[src/rtl/keypad_pkg.sv]
// Shared definitions for the 4x3 keypad scanner: matrix geometry, special key
// codes, debounce FSM states and the frame-bit to key-code map.
package keypad_pkg;

    localparam int N_ROWS = 4;
    localparam int N_COLS = 3;
    localparam int N_KEYS = N_ROWS * N_COLS;

    localparam logic [3:0] KEY_STAR = 4'd10;
    localparam logic [3:0] KEY_HASH = 4'd11;

    typedef enum logic [1:0] {
        IDLE    = 2'd0,
        PRESSED = 2'd1,
        MULTI   = 2'd2
    } state_t;

    // Frame bit index is row*3+col; rows read 1 2 3 / 4 5 6 / 7 8 9 / * 0 #.
    function automatic logic [3:0] key_code_of(input logic [3:0] idx);
        logic [3:0] code;
        code = 4'd0;
        if (idx <= 4'd8) begin
            code = idx + 4'd1;
        end else if (idx == 4'd9) begin
            code = KEY_STAR;
        end else if (idx == 4'd10) begin
            code = 4'd0;
        end else if (idx == 4'd11) begin
            code = KEY_HASH;
        end
        return code;
    endfunction

endpackage

[src/rtl/keypad_debounce.sv]
// Frame-level debounce and key-state FSM: compares successive matrix frames,
// commits a frame once it has been stable long enough, and publishes key levels.
module keypad_debounce
    import keypad_pkg::*;
#(
    parameter int DEBOUNCE_FRAMES = 8
) (
    input  logic              clk,
    input  logic              rst,
    input  logic              frame_valid,
    input  logic [N_KEYS-1:0] frame,
    output logic [N_KEYS-1:0] keypad,
    output logic [3:0]        key_code,
    output logic              key_valid,
    output state_t            state
);

    localparam int CNT_W = $clog2(DEBOUNCE_FRAMES + 1);
    localparam logic [CNT_W-1:0] CNT_MAX    = CNT_W'(DEBOUNCE_FRAMES);
    localparam logic [CNT_W-1:0] CNT_COMMIT = CNT_W'(DEBOUNCE_FRAMES - 1);

    logic [N_KEYS-1:0] prev_frame;
    logic [N_KEYS-1:0] committed;
    logic [CNT_W-1:0]  stable_cnt;

    logic [CNT_W-1:0]  stable_next;
    logic              commit;
    logic [3:0]        pop;
    logic [3:0]        key_idx;
    logic [3:0]        code;

    state_t            state_next;
    logic [N_KEYS-1:0] keypad_next;
    logic [3:0]        key_code_next;
    logic              key_valid_next;
    logic [N_KEYS-1:0] committed_next;

    always_comb begin
        stable_next = '0;
        if (frame == prev_frame) begin
            stable_next = (stable_cnt == CNT_MAX) ? stable_cnt : stable_cnt + 1'b1;
        end
        commit = frame_valid && (stable_next >= CNT_COMMIT) && (frame != committed);
    end

    // A committed single-key frame has exactly one bit set, so the last set bit is the key.
    always_comb begin
        pop     = 4'd0;
        key_idx = 4'd0;
        for (int i = 0; i < N_KEYS; i++) begin
            pop = pop + 4'(frame[i]);
            if (frame[i]) begin
                key_idx = 4'(i);
            end
        end
        code = key_code_of(key_idx);
    end

    always_comb begin
        state_next     = state;
        keypad_next    = keypad;
        key_code_next  = key_code;
        key_valid_next = 1'b0;
        committed_next = committed;
        if (commit) begin
            committed_next = frame;
            if (pop == 4'd0) begin
                state_next  = IDLE;
                keypad_next = '0;
            end else if (pop == 4'd1) begin
                state_next     = PRESSED;
                keypad_next    = N_KEYS'(1) << code;
                key_code_next  = code;
                key_valid_next = (state == IDLE);
            end else begin
                state_next  = MULTI;
                keypad_next = '0;
            end
        end
    end

    always_ff @(posedge clk) begin
        if (rst) begin
            prev_frame <= '0;
            committed  <= '0;
            stable_cnt <= '0;
            state      <= IDLE;
            keypad     <= '0;
            key_code   <= 4'd0;
            key_valid  <= 1'b0;
        end else begin
            if (frame_valid) begin
                prev_frame <= frame;
                stable_cnt <= stable_next;
            end
            committed <= committed_next;
            state     <= state_next;
            keypad    <= keypad_next;
            key_code  <= key_code_next;
            key_valid <= key_valid_next;
        end
    end

endmodule

[src/rtl/keypad_scanner.sv]
// 4x3 matrix keypad scanner: drives rows in turn, synchronises the columns,
// assembles whole-matrix frames and hands them to the debounce/FSM stage.
module keypad_scanner
    import keypad_pkg::*;
#(
    parameter int SCAN_DIV        = 1000,
    parameter int DEBOUNCE_FRAMES = 8
) (
    input  logic              clk,
    input  logic              rst,
    input  logic [N_COLS-1:0] col_in,
    output logic [N_ROWS-1:0] row_out,
    output logic [N_KEYS-1:0] keypad,
    output logic [3:0]        key_code,
    output logic              key_valid,
    output logic              multi_key
);

    localparam int DIV_W = (SCAN_DIV > 1) ? $clog2(SCAN_DIV) : 1;
    localparam logic [DIV_W-1:0] DIV_LAST = DIV_W'(SCAN_DIV - 1);

    logic [N_COLS-1:0] col_meta;
    logic [N_COLS-1:0] col_sync;
    logic [DIV_W-1:0]  div_cnt;
    logic [1:0]        row_idx;
    logic [3:0]        row_base;
    logic [N_KEYS-1:0] raw_frame;
    logic [N_KEYS-1:0] frame;
    logic              frame_valid;
    logic              sample;
    state_t            fsm_state;

    assign sample   = (div_cnt == DIV_LAST);
    assign row_base = {1'b0, row_idx, 1'b0} + {2'b00, row_idx};
    assign row_out  = ~(N_ROWS'(1) << row_idx);

    // Sampling at the end of each row slot gives the row drive time to settle through the synchroniser.
    always_ff @(posedge clk) begin
        if (rst) begin
            col_meta    <= '1;
            col_sync    <= '1;
            div_cnt     <= '0;
            row_idx     <= 2'd0;
            raw_frame   <= '0;
            frame       <= '0;
            frame_valid <= 1'b0;
        end else begin
            col_meta    <= col_in;
            col_sync    <= col_meta;
            frame_valid <= 1'b0;
            if (sample) begin
                div_cnt                        <= '0;
                row_idx                        <= row_idx + 2'd1;
                raw_frame[row_base +: N_COLS]  <= ~col_sync;
                if (row_idx == 2'd3) begin
                    frame       <= {~col_sync, raw_frame[N_KEYS-N_COLS-1:0]};
                    frame_valid <= 1'b1;
                end
            end else begin
                div_cnt <= div_cnt + 1'b1;
            end
        end
    end

    keypad_debounce #(
        .DEBOUNCE_FRAMES(DEBOUNCE_FRAMES)
    ) u_debounce (
        .clk        (clk),
        .rst        (rst),
        .frame_valid(frame_valid),
        .frame      (frame),
        .keypad     (keypad),
        .key_code   (key_code),
        .key_valid  (key_valid),
        .state      (fsm_state)
    );

    assign multi_key = (fsm_state == MULTI);

endmodule

[config.mk]
export PLATFORM = ihp-sg13g2
export DESIGN_NAME = keypad_scanner
export DESIGN_NICKNAME = d
export VERILOG_FILES = /design/src/rtl/keypad_pkg.sv /design/src/rtl/keypad_debounce.sv /design/src/rtl/keypad_scanner.sv
export SDC_FILE = /design/constraint.sdc
export NUM_CORES = 1
export LEC_CHECK = 0
export ABC_AREA = 1
export BUFFER_PORTS_ARGS = -buffer_cell sg13g2_buf_2
export CORE_ASPECT_RATIO = 0.9
export CORE_MARGIN = 20
export CORE_UTILIZATION = 60
export DETAILED_ROUTE_END_ITERATION = 16
export GPL_ROUTABILITY_DRIVEN = 0
export PLACE_DENSITY_LB_ADDON = 0.25
export SLEW_MARGIN = 15
export SYNTH_ARGS = -nofsm -noshare
export SYNTH_HDL_FRONTEND = slang
export SYNTH_SLANG_ARGS = --single-unit
export TNS_END_PERCENT = 20
[constraint.sdc]
create_clock -name clk -period 2.5 [get_ports clk]
set_input_delay 0 -clock clk [delete_from_list [all_inputs] [get_ports clk]]
set_output_delay 0 -clock clk [all_outputs]
set_load 0.01 [all_outputs]
Word level (Yosys, flattened, before mapping). Cells that the tools add are included.

Input port bits: 5. Bits in registers: 90.

Add/subtract/negate cells: 17. Reductions and logical operators: 9. Bitwise operators: 6. Equal/unequal tests: 10. Shift operators: 4. Muxes and demuxes: 23. Order comparisons: 2.

Operators with widths (number): adder 4 x 1 -> 4 bit (10); 2-to-1 mux 4 bit (10); 2-to-1 mux 12 bit (2); equality test 4 bit, second input constant (4); bitwise mux 12 bit (1); equality test 12 bit (1); 2-to-1 mux 3 bit (4); != test 12 bit (1); variable shift 3 x 6 -> 12 bit, first input constant (1); variable part select 3 x 6 -> 12 bit (1); << shifter 1 x 4 -> 12 bit, first input constant (1); adder 10 x 1 -> 10 bit, second input constant (1); equality test 10 bit, second input constant (1); adder 4 x 1 -> 4 bit, second input constant (2); 2-to-1 mux 2 bit (4); negation 4 -> 6 bit (1); adder 3 x 2 -> 4 bit (1); equality test 2 bit, second input constant (2); equality test 4 x 1 -> 1 bit, second input constant (1); greater-or-equal comparator 4 x 3 -> 1 bit, second input constant (1); <= comparator 4 bit, second input constant (1); logical NOT 4 bit (1); inverter 1 bit (4); inverter 4 bit (1); other kinds (11) (14).

Longest topological paths before layout. Gate-level depths: netlist of the first run.

Word-level depth: 19. Mapped depth: 21. Mapped depth without buffers: 21.

Hierarchy. A second synthesis of the first run with hierarchy kept.

Cell total of the unflattened synthesis: 505. Area total of the unflattened synthesis: 7965.1 sq um.

By module, submodules not included: keypad_debounce (cells an instance 325, instances 1, area an instance 4797.2 sq um, seq. area each 2302.5 sq um); keypad_scanner (cells an instance 180, instances 1, area an instance 3167.9 sq um, seq. area each 1959.6 sq um).

Worst setup path after synthesis of the first run. OpenSTA, ideal clock, no wires.

Kind: register to register. Start point: reg frame[1]. End point: reg u_debounce.keypad[6]. Setup time: 125 ps. Path slack: 839 ps. Path buffers: 1. Data required time: 2375 ps. Cell stages (with the launch flop): 16. Arrival: 1537 ps. Cell sequence: dfrbpq_1 inv_4 nand2_2 nand3_1 nand3_1 nand3_1 nand3_1 nand3_1 nand3_1 nand3_1 nand2_2 nand3_1 nor2b_2 buf_8 nand3_1 a21oi_2.

Cells in the longest elaborated chain, start to end: 19. Elaborated cells between the ends (all ways): 42.

Ends and longest elaborated chain: from (decl) (RTL line keypad_scanner.sv:28) `logic [N_KEYS-1:0] frame;`; from (signal assigned) (RTL line keypad_scanner.sv:56) `frame <= {~col_sync, raw_frame[N_KEYS-N_COLS-1:0]};`; parallel branches: the longest is 19 deep, another holds adder 4 x 1 -> 4 bit; to (signal assigned) (RTL line keypad_debounce.sv:98) `keypad <= keypad_next;`; to (decl) (RTL line keypad_debounce.sv:12) `output logic [N_KEYS-1:0] keypad,`.

Several ways; the timed one is not identified. A chain may end at the register's enable or synchronous reset.

Worst setup path in the final report of the first run.
Start point: reg frame[1]. End point: reg u_debounce.keypad[3].

Same word-level chain as after synthesis.

==> flow_metrics.tcl, run 1 <==
set metrics [dict create \
    pwr_density_cell_mw_per_mm2 303 \
    pre_cts_ws_ns 0.380 \
    grt_max_degree 17 \
    status "finished, violations left" \
    ys_seq_elements 87 \
    cts.path.max_buffers 2 \
    fin_util 0.719 \
    arrival_ns 2.37 \
    wl_per_cell_um 21.0 \
    slew_headroom 0.884 \
    clk_latency_ns 0.34 \
    instances_no_fill 634 \
    postSynthCellCount 493 \
    grt-ovfl-total 0 \
    endpoint_kind "flip-flop" \
    tns_ns 0 \
    die_x_um 161 \
    nNetsFinal 632 \
    ff_latch_area_mm2 0.00426 \
    finalHoldViolations 0 \
    synthTopCellsByArea "dfrbpq_1, a21oi_1, o21ai_1" \
    path_max_fanout 8 \
    hp-class "in2reg" \
    rows 28 \
    nFillCells 604 \
    r2r-end "u_debounce.keypad[3]" \
    synthFlopType "dfrbpq_1" \
    htreeDepth 4 \
    first_iter_violations 198 \
    io_buffers 26 \
    drv_cap 0 \
    finalCritPeriodShare 0.865 \
    cts_tree "built" \
    grt_pass1_vias 3518 \
    grt_usage 0.0783 \
    rr_worst_depth 15 \
    fin_skew_ns 0.00528 \
    yosysTopAreaCell "dfrbpq_1" \
    clk_pin_slew_ns 0.03 \
    hold_depth 3 \
    io_pins 27 \
    yosysTopAreaCellShare 0.541 \
    yosys_warnings 1 \
    r2r_start "frame[1]" \
    wl_metal4_um 442 \
    synthMuxAreaShare 0 \
    worst_pin_slew_ns 0.292 \
    cts_setup_buffers 0 \
    num_vias 3561 \
    ys_seq_area_frac 0.541 \
    ys_types 27 \
    whs_ns 0.179 \
    synth_xor_area_frac 0.0424 \
    clock-sinks 87 \
    violations "fanout limit" \
    cts-root-buf "buf_4" \
    multi_input_area_mm2 0.00308 \
    num_antenna_cells 0 \
    dp_hpwl_mm 10.1 \
    synth_most_common_cell "dfrbpq_1" \
    whs_endpoint "u_debounce.key_valid" \
    final-setup-viol-count 0 \
    synthToLayoutAreaGrowth_pct 16.4 \
    power_leakage_nw 267 \
    dp_cells 604 \
    antenna_found_initial 0 \
    worst-setup-path-type "reg2reg" \
    drv_fanout 1 \
    critPathRequiredTime_ns 2.71 \
    syn_area_mm2 0.00787 \
    ant_nets 0 \
    grt_pass1_wl_mm 21.4 \
    wl_metal2_mm 7.18 \
    cp-start-kind "flip-flop" \
    synth_comb_area_leader "simple AND/OR/NAND/NOR gates" \
    tap_cells 0 \
    slew_violations 0 \
    fin_crit_ns 2.16 \
    core_area_mm2 0.0128 \
    rrSetupSlack_ns 0.34 \
    ir_drop_uv 3380 \
    setup_slack_ns 0.339 \
    routed_wl_mm 13.3 \
    drc 0 \
    rsz0062_at_grt "no" \
    synth_compound_area_frac 0.153 \
    numCtsBuffers 17 \
    fmaxAchievable_mhz 463 \
    firstDrtPassIters 4 \
    hp-start "rst" \
    wl_metal3_mm 5.67 \
    viasPerCell 5.62 \
    die-area_mm2 0.0239 \
    syn_avg_cell_area_um2 16.0 \
    synthSimpleGateAreaFrac 0.195 \
    drive_above_1_share 0.106 \
    synth.top_cells.by_count "dfrbpq_1, a21oi_1, nand2_1" \
    die_y_um 149 \
    start_util 0.617 \
]
==> layout make-up <==
| type | instances | area share |
|---|---|---|
| Sequential cell | 87 | 0.465 |
| Inverter | 42 | 0.0265 |
| Clock buffer | 17 | 0.0428 |
| Timing Repair Buffer | 59 | 0.0558 |
| Tie cell | 87 | 0.0689 |
| Clock inverter | 9 | 0.00535 |
| Multi-Input combinational cell | 333 | 0.336 |
==> metal layers <==
layer / global-route usage / part of all wire / vias to the layer above
Metal1: - / - / 1889
Metal2: 0.206 / 0.54 / 1606
Metal3: 0.118 / 0.43 / 66
Metal4: 0 / 0.033 / 0
Metal5: 0 / 0 / -
==> logic make-up after synthesis <==
group | Yosys count
other | 1
buffers and inverters | 72
AO/OA/AOI/OAI | 130
XOR/XNOR | 23
AND/OR/NAND/NOR | 180
flip-flops | 87
==> how the worst max path moves through the flow <==
stage / from / to / cells after the start
after floorplan: frame[1] / u_debounce.keypad[6] / 15
after global placement: frame[1] / u_debounce.keypad[7] / 15
after detailed placement: frame[1] / u_debounce.keypad[3] / 15
after CTS: frame[1] / u_debounce.keypad[3] / 15
after global routing: frame[1] / u_debounce.keypad[3] / 19
final: frame[1] / u_debounce.keypad[3] / 15
==> power breakdown <==
part           internal [W]  total (W)  switching [W]
clock network      0.000494   0.000851       0.000357
registers           0.00188    0.00188     0.00000263
logic             0.0000120  0.0000459      0.0000339
total               0.00239    0.00278       0.000393
==> what timing repair did <==
action | 4_1_cts | 5_1_grt
hold endpoints to repair | 8 | 0
resized for setup | 0 | 0
hold buffers | 4 | 0
==> worst max-delay path, stage by stage, from the launching register on <==
cell	delay (ns)
dfrbpq_1	0.27
inv_4	0.07
nand2_2	0.05
nand3_1	0.15
nand3_1	0.11
nand3_1	0.14
nand3_1	0.09
nand3_1	0.16
nand3_1	0.10
nand3_1	0.12
nand2_2	0.05
nand3_1	0.14
nor2b_2	0.17
buf_1	0.19
nand3_1	0.12
a21oi_1	0.09
==> cell usage in the layout, fill, tap and decap left out, types with 3 or more instances in the layout <==
cell           netlist  final
a21oi_1             72     72
a21oi_2              3      3
and2_1               5      5
buf_1               18     29
buf_2                9     26
buf_8                3     16
dfrbpq_1            87     87
dlygate4sd3_1        0      4
inv_1               38     47
nand2_1             60     60
nand2_2             12     12
nand2b_1             9      9
nand3_1             27     27
nand4_1              4      4
nor2_1              32     32
nor2b_1              5      5
nor3_1              16     16
nor3_2               4      4
nor4_1               4      4
o21ai_1             53     53
tiehi                1     87
xnor2_1              9      9
xor2_1              14     14
==> flip-flops by register name, indices dropped and copies added, names as in the netlist <==
register / cells
div_cnt: 10
u_debounce.prev_frame: 12
col_meta: 3
raw_frame: 9
frame: 12
u_debounce.committed: 12
row_idx: 2
u_debounce.key_code: 4
u_debounce.stable_cnt: 4
u_debounce.keypad: 12
col_sync: 3
frame_valid: 1
u_debounce.state: 2
u_debounce.key_valid: 1
==> per-stage QoR <==
| step | instance area (um2) | total power (W) |
|---|---|---|
| 2_1_floorplan | 8500 | 0.00193 |
| 3_3_place_gp | 8660 | 0.00194 |
| 3_5_place_dp | 8660 | 0.00194 |
| 4_1_cts | 9160 | 0.00279 |
| 5_1_grt | 9160 | 0.00285 |
| 6_report | 9160 | 0.00278 |
(Power assumes the default switching activity.)
==> inputs of run 2 (changes only) <==
GPL_TIMING_DRIVEN = 0   (was unset)
==> flow_metrics.tcl, run 2 (synthesized netlist as in run 1, its figures left out) <==
set metrics [dict create \
    io_pins 27 \
    clk_latency_ns 0.34 \
    arrival_ns 2.53 \
    drv_cap 0 \
    endpoint_kind "flip-flop" \
    path_max_fanout 8 \
    final_cell_mix "dfrbpq_1, tiehi, a21oi_1, nand2_1, o21ai_1" \
    wl_per_cell_um 22.3 \
    grt-ovfl-total 0 \
    cts-root-buf "buf_4" \
    slew_headroom 0.887 \
    dp_hpwl_mm 11.2 \
    pwr_density_cell_mw_per_mm2 297 \
    io_buffers 25 \
    clk_pin_slew_ns 0.04 \
    tap_cells 0 \
    first_iter_violations 177 \
    nNetsFinal 652 \
    cp_num_buf_inv 5 \
    final-setup-viol-count 0 \
    nFillCells 571 \
    ff_latch_area_mm2 0.00426 \
    die_x_um 161 \
    wl_metal3_mm 6.50 \
    cp_common_cell "buf_1" \
    drv_fanout 1 \
    num_vias 3731 \
    grt_max_degree 17 \
    fin_crit_ns 2.33 \
    fin_skew_ns 0.00404 \
    numCtsBuffers 17 \
    power_leakage_nw 263 \
    slew_violations 0 \
    setup_slack_ns 0.174 \
    critPathRequiredTime_ns 2.71 \
    violations "fanout limit" \
    dp_cells 624 \
    drive_above_1_share 0.121 \
    wl_metal2_mm 7.43 \
    antenna_found_initial 0 \
    core_area_mm2 0.0128 \
    clock-sinks 87 \
    start_util 0.617 \
    worst-setup-path-type "reg2reg" \
    cts_tree "built" \
    multi_input_area_mm2 0.00308 \
    drc 0 \
    die-area_mm2 0.0239 \
    path_cells "buf_2 -> buf_1 -> xor2_1 -> nor4_1 -> and2_1 -> buf_1 -> nand4_1 -> a21oi_1 -> and2_1 -> nor2b_2 -> buf_8 -> buf_1 -> nand3_1 -> a21oi_2" \
    htreeDepth 4 \
    hp-class "in2reg" \
    final_cell_area_mm2 0.00938 \
    routed_wl_mm 14.6 \
    cp_top_family "simple AND/OR/NAND/NOR gates" \
    finalHoldViolations 0 \
    pre_cts_ws_ns 0.142 \
    ir_drop_uv 4860 \
    worst_pin_slew_ns 0.283 \
    finalCritPeriodShare 0.930 \
    die_y_um 149 \
    fmaxAchievable_mhz 430 \
    grt_usage 0.0844 \
    rows 28 \
    placed_area_mm2 0.00887 \
    synthToLayoutAreaGrowth_pct 19.1 \
    cts_setup_buffers 0 \
    ant_nets 0 \
    grt_pass1_vias 3709 \
    firstDrtPassIters 4 \
    worst_path_max_delay_cell "nor4_1" \
    wl_metal4_um 601 \
    cp-start-kind "flip-flop" \
    cts.path.max_buffers 2 \
    instances_no_fill 654 \
    num_antenna_cells 0 \
    status "finished, violations left" \
    max_stage_delay_ns 0.26 \
    grt_pass1_wl_mm 23.1 \
    tns_ns 0 \
    fin_util 0.735 \
    rsz0062_at_grt "no" \
    viasPerCell 5.70 \
]
[run 2: cell types whose count changed in the layout (fill, tap and decap cells not counted), sizes merged]
| cell | change |
|---|---|
| buf | +20 |
[run 2: cell type report]
cell class / instances / area share
flip-flops and latches: 87 / 0.455
clock buffers: 17 / 0.0418
inverters: 42 / 0.0259
tie cells: 87 / 0.0674
plain buffers: 30 / 0.0302
multi-input cells: 333 / 0.328
repair buffers: 49 / 0.0468
clock inverters: 9 / 0.00523
[run 2: final timing paths]
check,start,endpoint,slack (ns),depth (start not counted)
hold / removal,col_in[1],col_meta[1],0.20,3
hold reg to reg,div_cnt[0],div_cnt[0],0.27,1
setup reg to reg,frame[11],u_debounce.keypad[6],0.17,14
setup / recovery,frame[11],u_debounce.keypad[6],0.17,14
[run 2: what timing repair did]
| item | in CTS | in global routing |
|---|---|---|
| hold buffers | 4 | 0 |
| gates resized for setup | 0 | 1 |
| endpoints found under the setup margin | 0 | 11 |
| hold endpoints to repair | 7 | 0 |
[run 2: power by group]
part	total (W)	switching, W	internal [W]
Sequential	0.00188	0.00000280	0.00188
Clock	0.000847	0.000354	0.000493
Combinational	0.0000511	0.0000382	0.0000128
Total	0.00278	0.000395	0.00239
[run 2: per-layer routing]
metal	GRT usage	up-vias	share of wire
Metal3	0.138	123	0.45
Metal4	0	4	0.041
Metal5	0	-	0.0016
Metal2	0.209	1677	0.51
Metal1	-	1927	-
[run 2: worst register-to-register path, delay by kind of cell (launching register included)]
kind	cells	stage delay (ns)
simple gates	6	1.03
buf+inv	5	0.69
compound gates	2	0.17
flops	1	0.17
xor+xnor	1	0.13
[run 2: metrics by stage]
stage / total power [W] / hold slack (ns)
floorplan: 0.00193 / 0.0968
global placement: 0.00194 / 0.162
detailed placement: 0.00195 / 0.164
CTS: 0.00279 / 0.178
global route: 0.00285 / 0.181
finish: 0.00278 / 0.200
==> inputs of run 3 (changes only) <==
CORE_MARGIN = unset   (was 20)
PLACE_DENSITY = 0.82   (was unset)
PLACE_DENSITY_LB_ADDON = unset   (was 0.25)
==> flow_metrics.tcl, run 3 (synthesized netlist as in run 1, its figures left out) <==
set metrics [dict create \
    final_cell_mix "dfrbpq_1, tiehi, a21oi_1, nand2_1, o21ai_1" \
    io_pins 27 \
    hp-class "in2reg" \
    antenna_found_initial 0 \
    rsz0062_at_grt "no" \
    drc 0 \
    cts_tree "built" \
    num_antenna_cells 0 \
    grt_pass1_wl_mm 24.2 \
    core_area_mm2 0.0127 \
    power_leakage_nw 257 \
    r2r-end "u_debounce.keypad[6]" \
    r2r_start "frame[10]" \
    firstDrtPassIters 4 \
    arrival_ns 2.60 \
    start_util 0.620 \
    first_iter_violations 230 \
    htreeDepth 4 \
    endpoint "u_debounce.keypad[6]" \
    cp-start-kind "flip-flop" \
    placed_area_mm2 0.00887 \
    ff_latch_area_mm2 0.00426 \
    grt_pass1_vias 3812 \
    drv_fanout 1 \
    die_x_um 156 \
    p_int_w 0.00239 \
    tns_ns 0 \
    wl_per_cell_um 22.8 \
    cts.path.max_buffers 2 \
    synthToLayoutAreaGrowth_pct 19.1 \
    viasPerCell 5.64 \
    clk_pin_slew_ns 0.04 \
    grt_usage 0.0961 \
    ir_drop_uv 6730 \
    cts-root-buf "buf_4" \
    post_cts_resized 0 \
    dp_hpwl_mm 11.5 \
    violations "fanout limit" \
    worst-setup-path-type "reg2reg" \
    io_buffers 25 \
    critPathRequiredTime_ns 2.71 \
    nFillCells 590 \
    rrSetupSlack_ns 0.11 \
    final-setup-viol-count 0 \
    numCtsBuffers 17 \
    cts_setup_buffers 0 \
    fmaxAchievable_mhz 419 \
    pwr_density_cell_mw_per_mm2 298 \
    endpoint_kind "flip-flop" \
    final_cell_area_mm2 0.00937 \
    p_comb_frac 0.018 \
    finalCritPeriodShare 0.956 \
    nNetsFinal 652 \
    finalHoldViolations 0 \
    worstSetupStartpoint "frame[10]" \
    worst_pin_slew_ns 0.280 \
    path_max_fanout 8 \
    slew_headroom 0.888 \
    drive_above_1_share 0.119 \
    swShare 0.145 \
    grt-ovfl-total 0 \
    tap_cells 0 \
    ant_nets 0 \
    routed_wl_mm 14.9 \
    fin_crit_ns 2.39 \
    slew_violations 0 \
    num_vias 3690 \
    power.share.clock 0.307 \
    status "finished, violations left" \
    die_y_um 144 \
    rows 28 \
    rr_worst_depth 15 \
    clock-sinks 87 \
    drv_cap 0 \
    fin_skew_ns 0.0104 \
    clk_latency_ns 0.34 \
    p_switching_w 0.000406 \
    grt_max_degree 17 \
    multi_input_area_mm2 0.00308 \
    seq_power_share 0.674 \
    die-area_mm2 0.0224 \
]
## run 3: cell types whose count changed in the layout (fill, tap and decap cells not counted)
cell	change
buf_1	+1
buf_2	-1
## run 3: worst min path at each step
stage	from	endpoint	slack [ns]	cells past startpoint
floorplan	col_in[0]	col_meta[0]	0.1	1
global placement	col_in[0]	col_meta[0]	0.16	2
detailed placement	col_in[2]	col_meta[2]	0.17	2
CTS	col_in[0]	col_meta[0]	0.17	3
global route	col_in[1]	col_meta[1]	0.19	3
finish	col_in[1]	col_meta[1]	0.20	3
## run 3: critical path, stage by stage (launching register included)
cell and delay, ns:
dfrbpq_1 0.17, buf_2 0.08, buf_1 0.20, xnor2_1 0.15, nand3_1 0.10, nor4_1 0.22, and2_1 0.15, buf_1 0.13
nand4_1 0.15, a21oi_1 0.09, and2_1 0.13, nor2b_2 0.20, buf_8 0.12, buf_1 0.16, nand3_1 0.13, a21oi_2 0.08
## run 3: metrics by stage
| stage | total power (W) | worst slack, ns | hold slack, ns | util | instances |
|---|---|---|---|---|---|
| after floorplan | 0.00193 | 0.839 | 0.0968 | - | 579 |
| after global placement | 0.00194 | 0.568 | 0.162 | 0.687 | 604 |
| after detailed placement | 0.00195 | 0.191 | 0.165 | 0.698 | 624 |
| after CTS | 0.00280 | 0.172 | 0.172 | 0.738 | 654 |
| after global routing | 0.00287 | 0.0000797 | 0.186 | 0.738 | 654 |
| final | 0.00279 | 0.111 | 0.197 | 0.738 | 654 |
## run 3: layout make-up
| type | count | area share |
|---|---|---|
| sequential | 87 | 0.455 |
| multi-input combinational | 333 | 0.328 |
| tie | 87 | 0.0674 |
| timing repair buffer | 49 | 0.0467 |
| clock buffer | 17 | 0.0418 |
| buffer | 30 | 0.0302 |
| inverter | 42 | 0.0259 |
| clock inverter | 9 | 0.00523 |
## run 3: repair_timing
| item | 4_1_cts | 5_1_grt |
|---|---|---|
| hold buffers | 4 | 0 |
| endpoints found under the hold margin | 7 | 0 |
| endpoints found under the setup margin | 0 | 0 |
## run 3: power by group through the flow
stage               Sequential (W)  Combinational [W]  Clock [W]
floorplan                  0.00190          0.0000301          0
global placement           0.00190          0.0000387          0
detailed placement         0.00190          0.0000442          0
CTS                        0.00188          0.0000481   0.000871
global route               0.00188          0.0000589   0.000926
finish                     0.00188          0.0000511   0.000858
## run 3: routing by layer
layer / wire length [um] / share of wire / vias up / GRT usage
Metal2: 7650 / 0.51 / 1615 / 0.243
Metal5: 0 / 0 / - / 0
Metal3: 6510 / 0.44 / 145 / 0.151
Metal1: - / - / 1930 / -
Metal4: 717 / 0.048 / 0 / 0.00189
